### config.mk
export PLATFORM = ihp-sg13g2
export DESIGN_NAME = coeff_bus_master
export DESIGN_NICKNAME = d
export VERILOG_FILES = /design/src/rtl/coeff_bus_master.sv
export SDC_FILE = /design/constraint.sdc
export NUM_CORES = 1
export LEC_CHECK = 0
export BUFFER_PORTS_ARGS = -buffer_cell sg13g2_buf_1
export CORE_UTILIZATION = 47
export CTS_BUF_LIST = sg13g2_buf_4
export DETAILED_ROUTE_END_ITERATION = 6
export PLACE_DENSITY = 0.69
export SLEW_MARGIN = 0
export SYNTH_ARGS = -nofsm -noshare
export SYNTH_HDL_FRONTEND = slang
export SYNTH_SLANG_ARGS = --single-unit
### constraint.sdc
create_clock -name iClk_12M -period 5 [get_ports iClk_12M]
set_clock_uncertainty 0.2 [all_clocks]
set_input_delay 1 -clock iClk_12M [delete_from_list [all_inputs] [get_ports iClk_12M]]
set_output_delay 1 -clock iClk_12M [all_outputs]
set_load 0.1 [all_outputs]
### src/rtl/coeff_bus_master.sv
// -----------------------------------------------------------------------------
// coeff_bus_master
//
// Host-side initiator for the FIR coefficient-RAM bus. On a reload command it
// pulls N coefficients from an upstream source (req/valid handshake) and
// writes each one into the filter's coefficient RAM. Once loaded, every
// input-sample strobe triggers one read sweep of addresses 0..N-1.
//
// Optional build macro: COEFF_BUS_CHECKSUM_EN
//   When defined, adds oChecksum, the signed sum of all coefficients written
//   by the last completed load. When undefined, the port and its accumulator
//   do not exist.
//
// Ports:
//   iClk_12M          system clock, rising edge
//   iRst              asynchronous active-high reset
//   iStartUpdate      one-cycle reload command
//   iNumOfCoeff       N, sampled only when iStartUpdate is accepted
//   iSampleStrobe     one-cycle pulse per input sample, starts a read sweep
//   oCoeffReq         request for the next coefficient
//   iCoeffValid       iCoeffData is valid
//   iCoeffData        signed coefficient
//   oCoeffiUpdateFlag bus update flag
//   oCsnRam           bus chip select, active low
//   oWrnRam           bus write strobe, active low
//   oAddrRam          bus address
//   oWrDtRam          bus write data
//   oBusy             reload in progress
//   oFrameDone        one-cycle pulse after each read sweep
//   oErr              one-cycle pulse on an illegal command
//   oChecksum         (COEFF_BUS_CHECKSUM_EN only) sum of the last load
// -----------------------------------------------------------------------------
module coeff_bus_master #(
  parameter int P_ADDR_W    = 6,
  parameter int P_DATA_W    = 16,
  parameter int P_MAX_COEFF = 40
) (
  input  logic                       iClk_12M,
  input  logic                       iRst,
  input  logic                       iStartUpdate,
  input  logic [P_ADDR_W-1:0]        iNumOfCoeff,
  input  logic                       iSampleStrobe,
  output logic                       oCoeffReq,
  input  logic                       iCoeffValid,
  input  logic signed [P_DATA_W-1:0] iCoeffData,
  output logic                       oCoeffiUpdateFlag,
  output logic                       oCsnRam,
  output logic                       oWrnRam,
  output logic [P_ADDR_W-1:0]        oAddrRam,
  output logic signed [P_DATA_W-1:0] oWrDtRam,
  output logic                       oBusy,
  output logic                       oFrameDone,
  output logic                       oErr
`ifdef COEFF_BUS_CHECKSUM_EN
  ,
  output logic signed [21:0]         oChecksum
`endif
);

  // One extra bit so that a maximum equal to 2^P_ADDR_W is representable.
  localparam logic [P_ADDR_W:0] MAX_N = (P_ADDR_W + 1)'(P_MAX_COEFF);

  typedef enum logic [2:0] {
    ST_IDLE,
    ST_FETCH,
    ST_WRITE,
    ST_WR_END,
    ST_RUN,
    ST_READ,
    ST_OUT,
    ST_RELOAD
  } state_t;

  state_t state_reg, state_next;

  logic [P_ADDR_W-1:0]        n_reg, n_next;
  logic [P_ADDR_W-1:0]        idx_reg, idx_next;
  logic                       loaded_reg, loaded_next;
  logic [P_ADDR_W-1:0]        addr_reg, addr_next;
  logic signed [P_DATA_W-1:0] data_reg, data_next;
  logic                       flag_reg, flag_next;
  logic                       csn_reg, csn_next;
  logic                       wrn_reg, wrn_next;
  logic                       req_reg, req_next;
  logic                       busy_reg, busy_next;
  logic                       done_reg, done_next;
  logic                       err_reg, err_next;
  logic                       legal_n;

`ifdef COEFF_BUS_CHECKSUM_EN
  logic signed [21:0] acc_reg, acc_next;
  logic signed [21:0] checksum_reg, checksum_next;
`endif

  assign legal_n = (iNumOfCoeff != '0) && ({1'b0, iNumOfCoeff} <= MAX_N);

  // ---------------------------------------------------------------------------
  // State and output registers
  // ---------------------------------------------------------------------------
  always_ff @(posedge iClk_12M or posedge iRst) begin
    if (iRst) begin
      state_reg    <= ST_IDLE;
      n_reg        <= '0;
      idx_reg      <= '0;
      loaded_reg   <= 1'b0;
      addr_reg     <= '0;
      data_reg     <= '0;
      flag_reg     <= 1'b0;
      csn_reg      <= 1'b1;
      wrn_reg      <= 1'b1;
      req_reg      <= 1'b0;
      busy_reg     <= 1'b0;
      done_reg     <= 1'b0;
      err_reg      <= 1'b0;
`ifdef COEFF_BUS_CHECKSUM_EN
      acc_reg      <= '0;
      checksum_reg <= '0;
`endif
    end else begin
      state_reg    <= state_next;
      n_reg        <= n_next;
      idx_reg      <= idx_next;
      loaded_reg   <= loaded_next;
      addr_reg     <= addr_next;
      data_reg     <= data_next;
      flag_reg     <= flag_next;
      csn_reg      <= csn_next;
      wrn_reg      <= wrn_next;
      req_reg      <= req_next;
      busy_reg     <= busy_next;
      done_reg     <= done_next;
      err_reg      <= err_next;
`ifdef COEFF_BUS_CHECKSUM_EN
      acc_reg      <= acc_next;
      checksum_reg <= checksum_next;
`endif
    end
  end

  // ---------------------------------------------------------------------------
  // Next-state and next-output logic
  // ---------------------------------------------------------------------------
  always_comb begin
    state_next  = state_reg;
    n_next      = n_reg;
    idx_next    = idx_reg;
    loaded_next = loaded_reg;
    addr_next   = addr_reg;
    data_next   = data_reg;
    flag_next   = 1'b0;
    csn_next    = 1'b1;
    wrn_next    = 1'b1;
    req_next    = 1'b0;
    busy_next   = 1'b0;
    done_next   = 1'b0;
    err_next    = 1'b0;
`ifdef COEFF_BUS_CHECKSUM_EN
    acc_next      = acc_reg;
    checksum_next = checksum_reg;
`endif

    case (state_reg)
      ST_IDLE: begin
        // Sample strobes are meaningless until a coefficient set exists.
        if (iStartUpdate) begin
          if (legal_n) begin
            n_next     = iNumOfCoeff;
            idx_next   = '0;
            state_next = ST_FETCH;
`ifdef COEFF_BUS_CHECKSUM_EN
            acc_next   = '0;
`endif
          end else begin
            err_next = 1'b1;
          end
        end
      end

      ST_FETCH: begin
        // The handshake uses the registered request so a coefficient is
        // only taken while the request is visible to the source.
        if (iCoeffValid && req_reg) begin
          data_next  = iCoeffData;
          addr_next  = idx_reg;
          state_next = ST_WRITE;
        end
      end

      ST_WRITE: begin
        idx_next = idx_reg + 1'b1;
`ifdef COEFF_BUS_CHECKSUM_EN
        acc_next = acc_reg + 22'(data_reg);
`endif
        if (idx_reg == n_reg - 1'b1) begin
          addr_next  = '0;
          data_next  = '0;
          state_next = ST_WR_END;
        end else begin
          state_next = ST_FETCH;
        end
      end

      ST_WR_END: begin
        loaded_next   = 1'b1;
        state_next    = ST_RUN;
`ifdef COEFF_BUS_CHECKSUM_EN
        checksum_next = acc_reg;
`endif
      end

      ST_RUN: begin
        // A reload command takes priority; a coincident strobe is dropped.
        if (iStartUpdate) begin
          if (legal_n) begin
            n_next     = iNumOfCoeff;
            state_next = ST_RELOAD;
`ifdef COEFF_BUS_CHECKSUM_EN
            acc_next   = '0;
`endif
          end else begin
            err_next = 1'b1;
          end
        end else if (iSampleStrobe && loaded_reg) begin
          addr_next  = '0;
          state_next = ST_READ;
        end
      end

      ST_READ: begin
        // Commands during a sweep are flagged but never disturb it.
        if (iStartUpdate || iSampleStrobe) begin
          err_next = 1'b1;
        end
        if (addr_reg == n_reg - 1'b1) begin
          state_next = ST_OUT;
        end else begin
          addr_next = addr_reg + 1'b1;
        end
      end

      ST_OUT: begin
        addr_next  = '0;
        state_next = ST_RUN;
      end

      ST_RELOAD: begin
        idx_next   = '0;
        state_next = ST_FETCH;
      end

      default: begin
        state_next = ST_IDLE;
      end
    endcase

    // Bus pattern is decoded from the state being entered, so it is
    // registered together with the state and has no input-to-output path.
    case (state_next)
      ST_FETCH: begin
        flag_next = 1'b1;
        wrn_next  = 1'b0;
        req_next  = 1'b1;
        busy_next = 1'b1;
      end
      ST_WRITE: begin
        flag_next = 1'b1;
        csn_next  = 1'b0;
        wrn_next  = 1'b0;
        busy_next = 1'b1;
      end
      ST_WR_END: begin
        busy_next = 1'b1;
      end
      ST_READ: begin
        csn_next = 1'b0;
      end
      ST_OUT: begin
        done_next = 1'b1;
      end
      ST_RELOAD: begin
        flag_next = 1'b1;
        wrn_next  = 1'b0;
        busy_next = 1'b1;
      end
      default: begin
      end
    endcase
  end

  assign oCoeffReq         = req_reg;
  assign oCoeffiUpdateFlag = flag_reg;
  assign oCsnRam           = csn_reg;
  assign oWrnRam           = wrn_reg;
  assign oAddrRam          = addr_reg;
  assign oWrDtRam          = data_reg;
  assign oBusy             = busy_reg;
  assign oFrameDone        = done_reg;
  assign oErr              = err_reg;
`ifdef COEFF_BUS_CHECKSUM_EN
  assign oChecksum         = checksum_reg;
`endif

endmodule
==> results of run 1 <==
[cells by family after synthesis]
group	share of synthesized area
XOR/XNOR	0.03929
AO/OA/AOI/OAI	0.1688
multiplexers	0.02455
buffers and inverters	0.07039
flip-flops	0.4972
AND/OR/NAND/NOR	0.1997
[layout make-up]
| type | instances | area [um^2] |
|---|---|---|
| timing repair buffer | 75 | 544.3 |
| inverter | 27 | 147.0 |
| clock inverter | 3 | 16.33 |
| fill | 540 | 4157 |
| clock buffer | 9 | 130.6 |
| multi-input combinational | 189 | 1918 |
| sequential | 45 | 2205 |
[power by group]
part           switching [W]  internal (W)  total (W)
combinational       0.000522      0.000196   0.000718
sequential         0.0000696      0.000678   0.000748
clock              0.0000760     0.0000679   0.000144
[per-stage QoR]
stage	instance area, um^2	instances	worst slack (ns)	util
after global routing	4961	348	2.589	0.5441
final	4961	348	2.757	0.5441
after global placement	4814	336	2.564	0.5280
after detailed placement	4814	336	2.534	0.5280
after floorplan	4434	274	2.807	-
after CTS	4961	348	2.778	0.5441
[worst max-delay path by stage]
stage | slack (ns) | end | depth (start not counted)
finish | 2.76 | idx_reg[3] | 8
global route | 2.59 | idx_reg[2] | 8
CTS | 2.78 | idx_reg[3] | 8
detailed placement | 2.53 | idx_reg[3] | 8
global placement | 2.56 | idx_reg[2] | 8
floorplan | 2.81 | idx_reg[0] | 1
[cell usage after synthesis (all sizes together)]
cell type / count / area share
a21o: 7 / 0.020
a21oi: 12 / 0.025
a221oi: 6 / 0.020
a22oi: 21 / 0.051
and2: 6 / 0.012
buf: 13 / 0.037
dfrbpq: 45 / 0.50
inv: 27 / 0.033
mux2: 6 / 0.025
nand2: 20 / 0.033
nand2b: 13 / 0.027
nand3: 9 / 0.018
nand3b: 5 / 0.014
nand4: 3 / 0.0074
nor2: 14 / 0.023
nor2b: 7 / 0.014
nor3: 8 / 0.016
nor4: 4 / 0.0098
o21ai: 26 / 0.053
or2: 6 / 0.012
or3: 2 / 0.0057
or4: 2 / 0.0065
xnor2: 10 / 0.033
xor2: 2 / 0.0065
[worst max-delay path: cells and delay by family]
kind | cells | cell delay, ns
compound gates | 3 | 0.36
buf+inv | 1 | 0.08
simple gates | 4 | 0.71
[layer usage]
| metal | track usage | part of all wire | up-vias |
|---|---|---|---|
| Metal1 | - | - | 1132 |
| Metal2 | 0.1691 | 0.53 | 874 |
| Metal3 | 0.1007 | 0.45 | 22 |
| Metal4 | 0 | 0.019 | 2 |
| Metal5 | 0 | 0.00051 | - |
==> results.md, run 1 <==
- Leakage power: 274.5 nW
- Layout area overhead: 11.87%
- Synthesized area: 0.004434 mm^2
- Post-detail-place hpwl: 6299 um
- Crit. End Element: flip-flop
- Clock Tree Root: buf_4
- Drt pass-1 iters: 4
- Wire per inst: 22.36 um
- Worst-path clk slew: 0.05 ns
- Seq/Total Area, Yosys: 0.4972
- Final ANT Viol Nets: 0
- Most common cell after layout, fill and taps aside: buf_1
- N_taps: 0
- # H-tree levels: 3
- Crit path top cell by count: o21ai_1
- Metal4 wire length: 144 um
- Rows: 25
- Via Count: 2030
- Share of cells above drive strength 1: 0.02586
- Total power: 0.001610 W
- Yosys warnings: 1
- Slew margin rel.: 0.8278
- Drt initial violations: 116
- Final Net Count: 374
- Total GRT Usage: 0.06530
- Pins Over Slew Limit: 0
- Hold slack: 0.08867 ns
- Via/cell ratio: 5.833
- Worst r2r src: n_reg[2]
- Max reg flops: 16
- Hold_sp: loaded_reg
- Antenna cells: 0
- Metal3 Routed Length: 3514 um
- Input/output buffers: 55
- Hold endpoint: loaded_reg
- HP Class: flip-flop to flip-flop
- CTS sink cnt: 45
- Full die area: 0.01746 mm^2
- Status: finished clean
- Post-cts resize count: 0
- RSZ-0062 raised after global routing: false
- Final Critical Period: 2.243 ns
- Reg-to-reg slack, setup: 3.06 ns
- Post-synth net total: 301
- Metal2 wire length: 4118 um
- Worst VDD drop: 1.739 mV
- Slowest CP cell: nor2b_1
- Grt total ovfl: 0
- Die Width: 132.1 um
- # setup viols final: 0
- Gate Count Post-Synth: 274
- CTS Buf Count: 9
- Crit path launch: iNumOfCoeff[4]
- Maxcap violations: 0
- Placer Congestion: 0.5293
- Starting Density: 0.4864
- Max Clk Rate: 445.9 MHz
- Setup TNS: 0 ns
- Setup CP Type: input pin to flip-flop
- Core area: 0.009117 mm^2
- Worst reg-to-reg path cell count: 8
- CP Launch Type: input pin
- Routed wire length: 7781 um
- Crit path arrival time: 2.15 ns
- Worst skew pair latency: 0.23 ns
- CTS tree: done
- CP Max Fanout: 8
- Initial antenna violation count: 0
- Vias in the first global route: 2136
- Commonest non-fill, non-tap cells in the layout: buf_1 (75), dfrbpq_1 (45), inv_1 (30)
- Fin crit share: 0.4485
- Reg2Reg Capture Point: oAddrRam[2]
- #FFs+latches synth: 45
- CP Data Required Time: 4.91 ns
- DRC viols: 0
- Final Hold Fails: 0
- Clock Path Buffers: 2
- CTS Hold Buffers Added: 0
- Mean post-synth cell area: 16.18 um^2
- Hold Crit Depth: 1
- Largest stage delay, worst path: 0.31 ns
- Largest net degree at the start of global routing: 9
- Slew @ Worst Pin: 0.4317 ns
- Die Span Y: 132.1 um
- Pwr Density: 324.6 mW/mm^2
- Io pins: 56
- Max-fanout violation count: 0
- Synth unique cells: 28
- Worst path cell trace: buf_1 > nor4_1 > or2_1 > nand2_1 > nor2b_1 > o21ai_1 > o21ai_1 > o21ai_1
- First-pass GRT wire length: 12950 um
- Post-CTS Setup Inserts: 0
No activity file was read; power rests on OpenSTA's default activity.
==> inputs of run 2 (changes only) <==
PLACE_DENSITY = 0.72   (was 0.69)
clock period = 1.9 ns   (was 5 ns; I/O delays follow)
==> run 2 against run 1 <==
Effect of this change: via count up 6.5%; non-clock buffer count up 11; sequential power increased to 2.6 times the previous value; core utilization increased by 1.0 points; sequential share of layout area is 0.83 points lower; routed wire length increased by 9.0%; total power grew to 2.7 times the previous value; largest power group unchanged; die area unchanged; count of clock-buffer cells in the layout did not move; register-to-register slack got worse by 2.9 ns; critical path depth stayed put; hold slack improved by 0.00092 ns.
==> results.md, run 2 (same netlist as run 1, synthesis figures left out) <==
- Status: finished clean (unchanged)
- Vias in the first global route: 2161 (was 2136)
- Leakage power: 272.6 nW (was 274.5 nW)
- CP Max Fanout: 7 (was 8)
- HP Class: flip-flop to flip-flop (unchanged)
- CP Data Required Time: 1.81 ns (was 4.91 ns)
- Input/output buffers: 55 (unchanged)
- Final Critical Period: 1.771 ns
- Largest net degree at the start of global routing: 9 (unchanged)
- Total GRT Usage: 0.06937 (was 0.06530)
- Max reg flops: 16 (unchanged)
- CP Launch Type: flip-flop (was input pin)
- Commonest non-fill, non-tap cells in the layout: buf_1 (81), dfrbpq_1 (45), inv_1 (30) (was buf_1 (75), dfrbpq_1 (45), inv_1 (30))
- Initial antenna violation count: 0 (unchanged)
- CTS Buf Count: 9 (unchanged)
- Most common cell after layout, fill and taps aside: buf_1 (unchanged)
- Maxcap violations: 0 (unchanged)
- Crit. End Element: flip-flop (unchanged)
- Max-fanout violation count: 0 (unchanged)
- Sequential Area: 0.002205 mm^2 (unchanged)
- Die Width: 132.1 um (unchanged)
- CTS sink cnt: 45 (unchanged)
- Starting Density: 0.4864 (unchanged)
- Final Hold Fails: 0 (unchanged)
- Clock Path Buffers: 2 (unchanged)
- Layout area overhead: 13.99% (was 11.87%)
- CTS Hold Buffers Added: 0 (unchanged)
- Slew margin rel.: 0.8281 (was 0.8278)
- Worst skew pair latency: 0.22 ns (was 0.23 ns)
- Worst VDD drop: 10.54 mV (was 1.739 mV)
- # H-tree levels: 3 (unchanged)
- Pins Over Slew Limit: 0 (unchanged)
- Rows: 25 (unchanged)
- Crit path arrival time: 1.68 ns (was 2.15 ns)
- Drt initial violations: 113 (was 116)
- Post-detail-place hpwl: 6764 um (was 6299 um)
- Slew @ Worst Pin: 0.4309 ns (was 0.4317 ns)
- N_taps: 0 (unchanged)
- Routed wire length: 8481 um (was 7781 um)
- Setup TNS: 0 ns (unchanged)
- Full die area: 0.01746 mm^2 (unchanged)
- Final core utilization: 0.5544 (was 0.5441)
- Wire per inst: 23.62 um (was 22.36 um)
- Via Count: 2161 (was 2030)
- Antenna cells: 0 (unchanged)
- Final ANT Viol Nets: 0 (unchanged)
- Final Net Count: 385 (was 374)
- Io pins: 56 (unchanged)
- Die Span Y: 132.1 um (unchanged)
- Grt total ovfl: 0 (unchanged)
- Placer Congestion: 0.5363 (was 0.5293)
- Fin crit share: 0.9321
- First-pass GRT wire length: 13740 um (was 12950 um)
- Worst-path clk slew: 0.04 ns (was 0.05 ns)
- Clock Tree Root: buf_4 (unchanged)
- # setup viols final: 0 (unchanged)
- Pwr Density: 853.1 mW/mm^2 (was 324.6 mW/mm^2)
- # fillers: 527 (was 540)
- CTS tree: done (unchanged)
- Via/cell ratio: 6.019 (was 5.833)
- Core area: 0.009117 mm^2 (unchanged)
- Drt pass-1 iters: 4 (unchanged)
- Setup CP Type: flip-flop to flip-flop (was input pin to flip-flop)
- RSZ-0062 raised after global routing: false (unchanged)
- DRC viols: 0 (unchanged)
- Share of cells above drive strength 1: 0.04178 (was 0.02586)
- Max Clk Rate: 564.7 MHz
- Multi-input logic area: 0.001923 mm^2 (was 0.001918 mm^2)
==> run 2: cell types whose count changed in the layout (fill, tap and decap cells not counted) <==
| cell | change |
|---|---|
| a21oi_1 | -1 |
| a21oi_2 | +1 |
| buf_1 | +6 |
| buf_2 | +5 |
==> run 2: area by class of cell <==
type	instances	share of cell area
Clock inverter	3	0.003230
Timing Repair Buffer	86	0.1253
Inverter	27	0.02907
Sequential cell	45	0.4361
Clock buffer	9	0.02584
Multi-Input combinational cell	189	0.3805
==> run 2: metal layers <==
layer   routed length [um]  GRT usage
Metal2                4547     0.1853
Metal5                   0          0
Metal4                 168          0
Metal3                3765     0.1027
==> run 2: path summary, 6_finish.rpt <==
check,start,endpoint,slack [ns],cells after the start
hold / removal,loaded_reg,loaded_reg,0.09,1
setup / recovery,n_reg[2],oWrDtRam[4],0.13,8
hold reg to reg,loaded_reg,loaded_reg,0.09,1
min in group asynchronous,iRst,oAddrRam[2],0.27,2
setup reg to reg,n_reg[2],oWrDtRam[4],0.13,8
max in group asynchronous,iRst,oCoeffReq,0.87,4
==> run 2: what timing repair did <==
action | in CTS | in global routing
resized for setup | 0 | 2
endpoints found under the setup margin | 0 | 20
setup buffers | 0 | 4
==> run 2: where the power goes <==
part | total, W | internal [W] | switching, W
clock | 0.000383 | 0.000179 | 0.000204
sequential | 0.00198 | 0.00179 | 0.000194
combinational | 0.00195 | 0.000545 | 0.00140
==> run 2: critical path: stages, from the launching register on <==
cell      delay (ns)
dfrbpq_1        0.25
or4_1           0.29
or3_1           0.17
a221oi_1        0.18
nand3b_1        0.13
a21o_1          0.15
buf_1           0.14
a22oi_1         0.11
inv_1           0.04
==> run 2: metrics by stage <==
| step | cell area [um^2] | power [W] | worst slack [ns] | hold WS [ns] | std cells |
|---|---|---|---|---|---|
| 2_1_floorplan | 4434 | 0.003578 | 0.1766 | 0.06491 | 274 |
| 3_3_place_gp | 4872 | 0.003890 | 0.1696 | 0.07786 | 343 |
| 3_5_place_dp | 4872 | 0.003923 | 0.09841 | 0.08068 | 343 |
| 4_1_cts | 5019 | 0.004309 | 0.08524 | 0.09309 | 355 |
| 5_1_grt | 5055 | 0.004551 | 0.008978 | 0.1049 | 359 |
| 6_report | 5055 | 0.004312 | 0.1291 | 0.08959 | 359 |
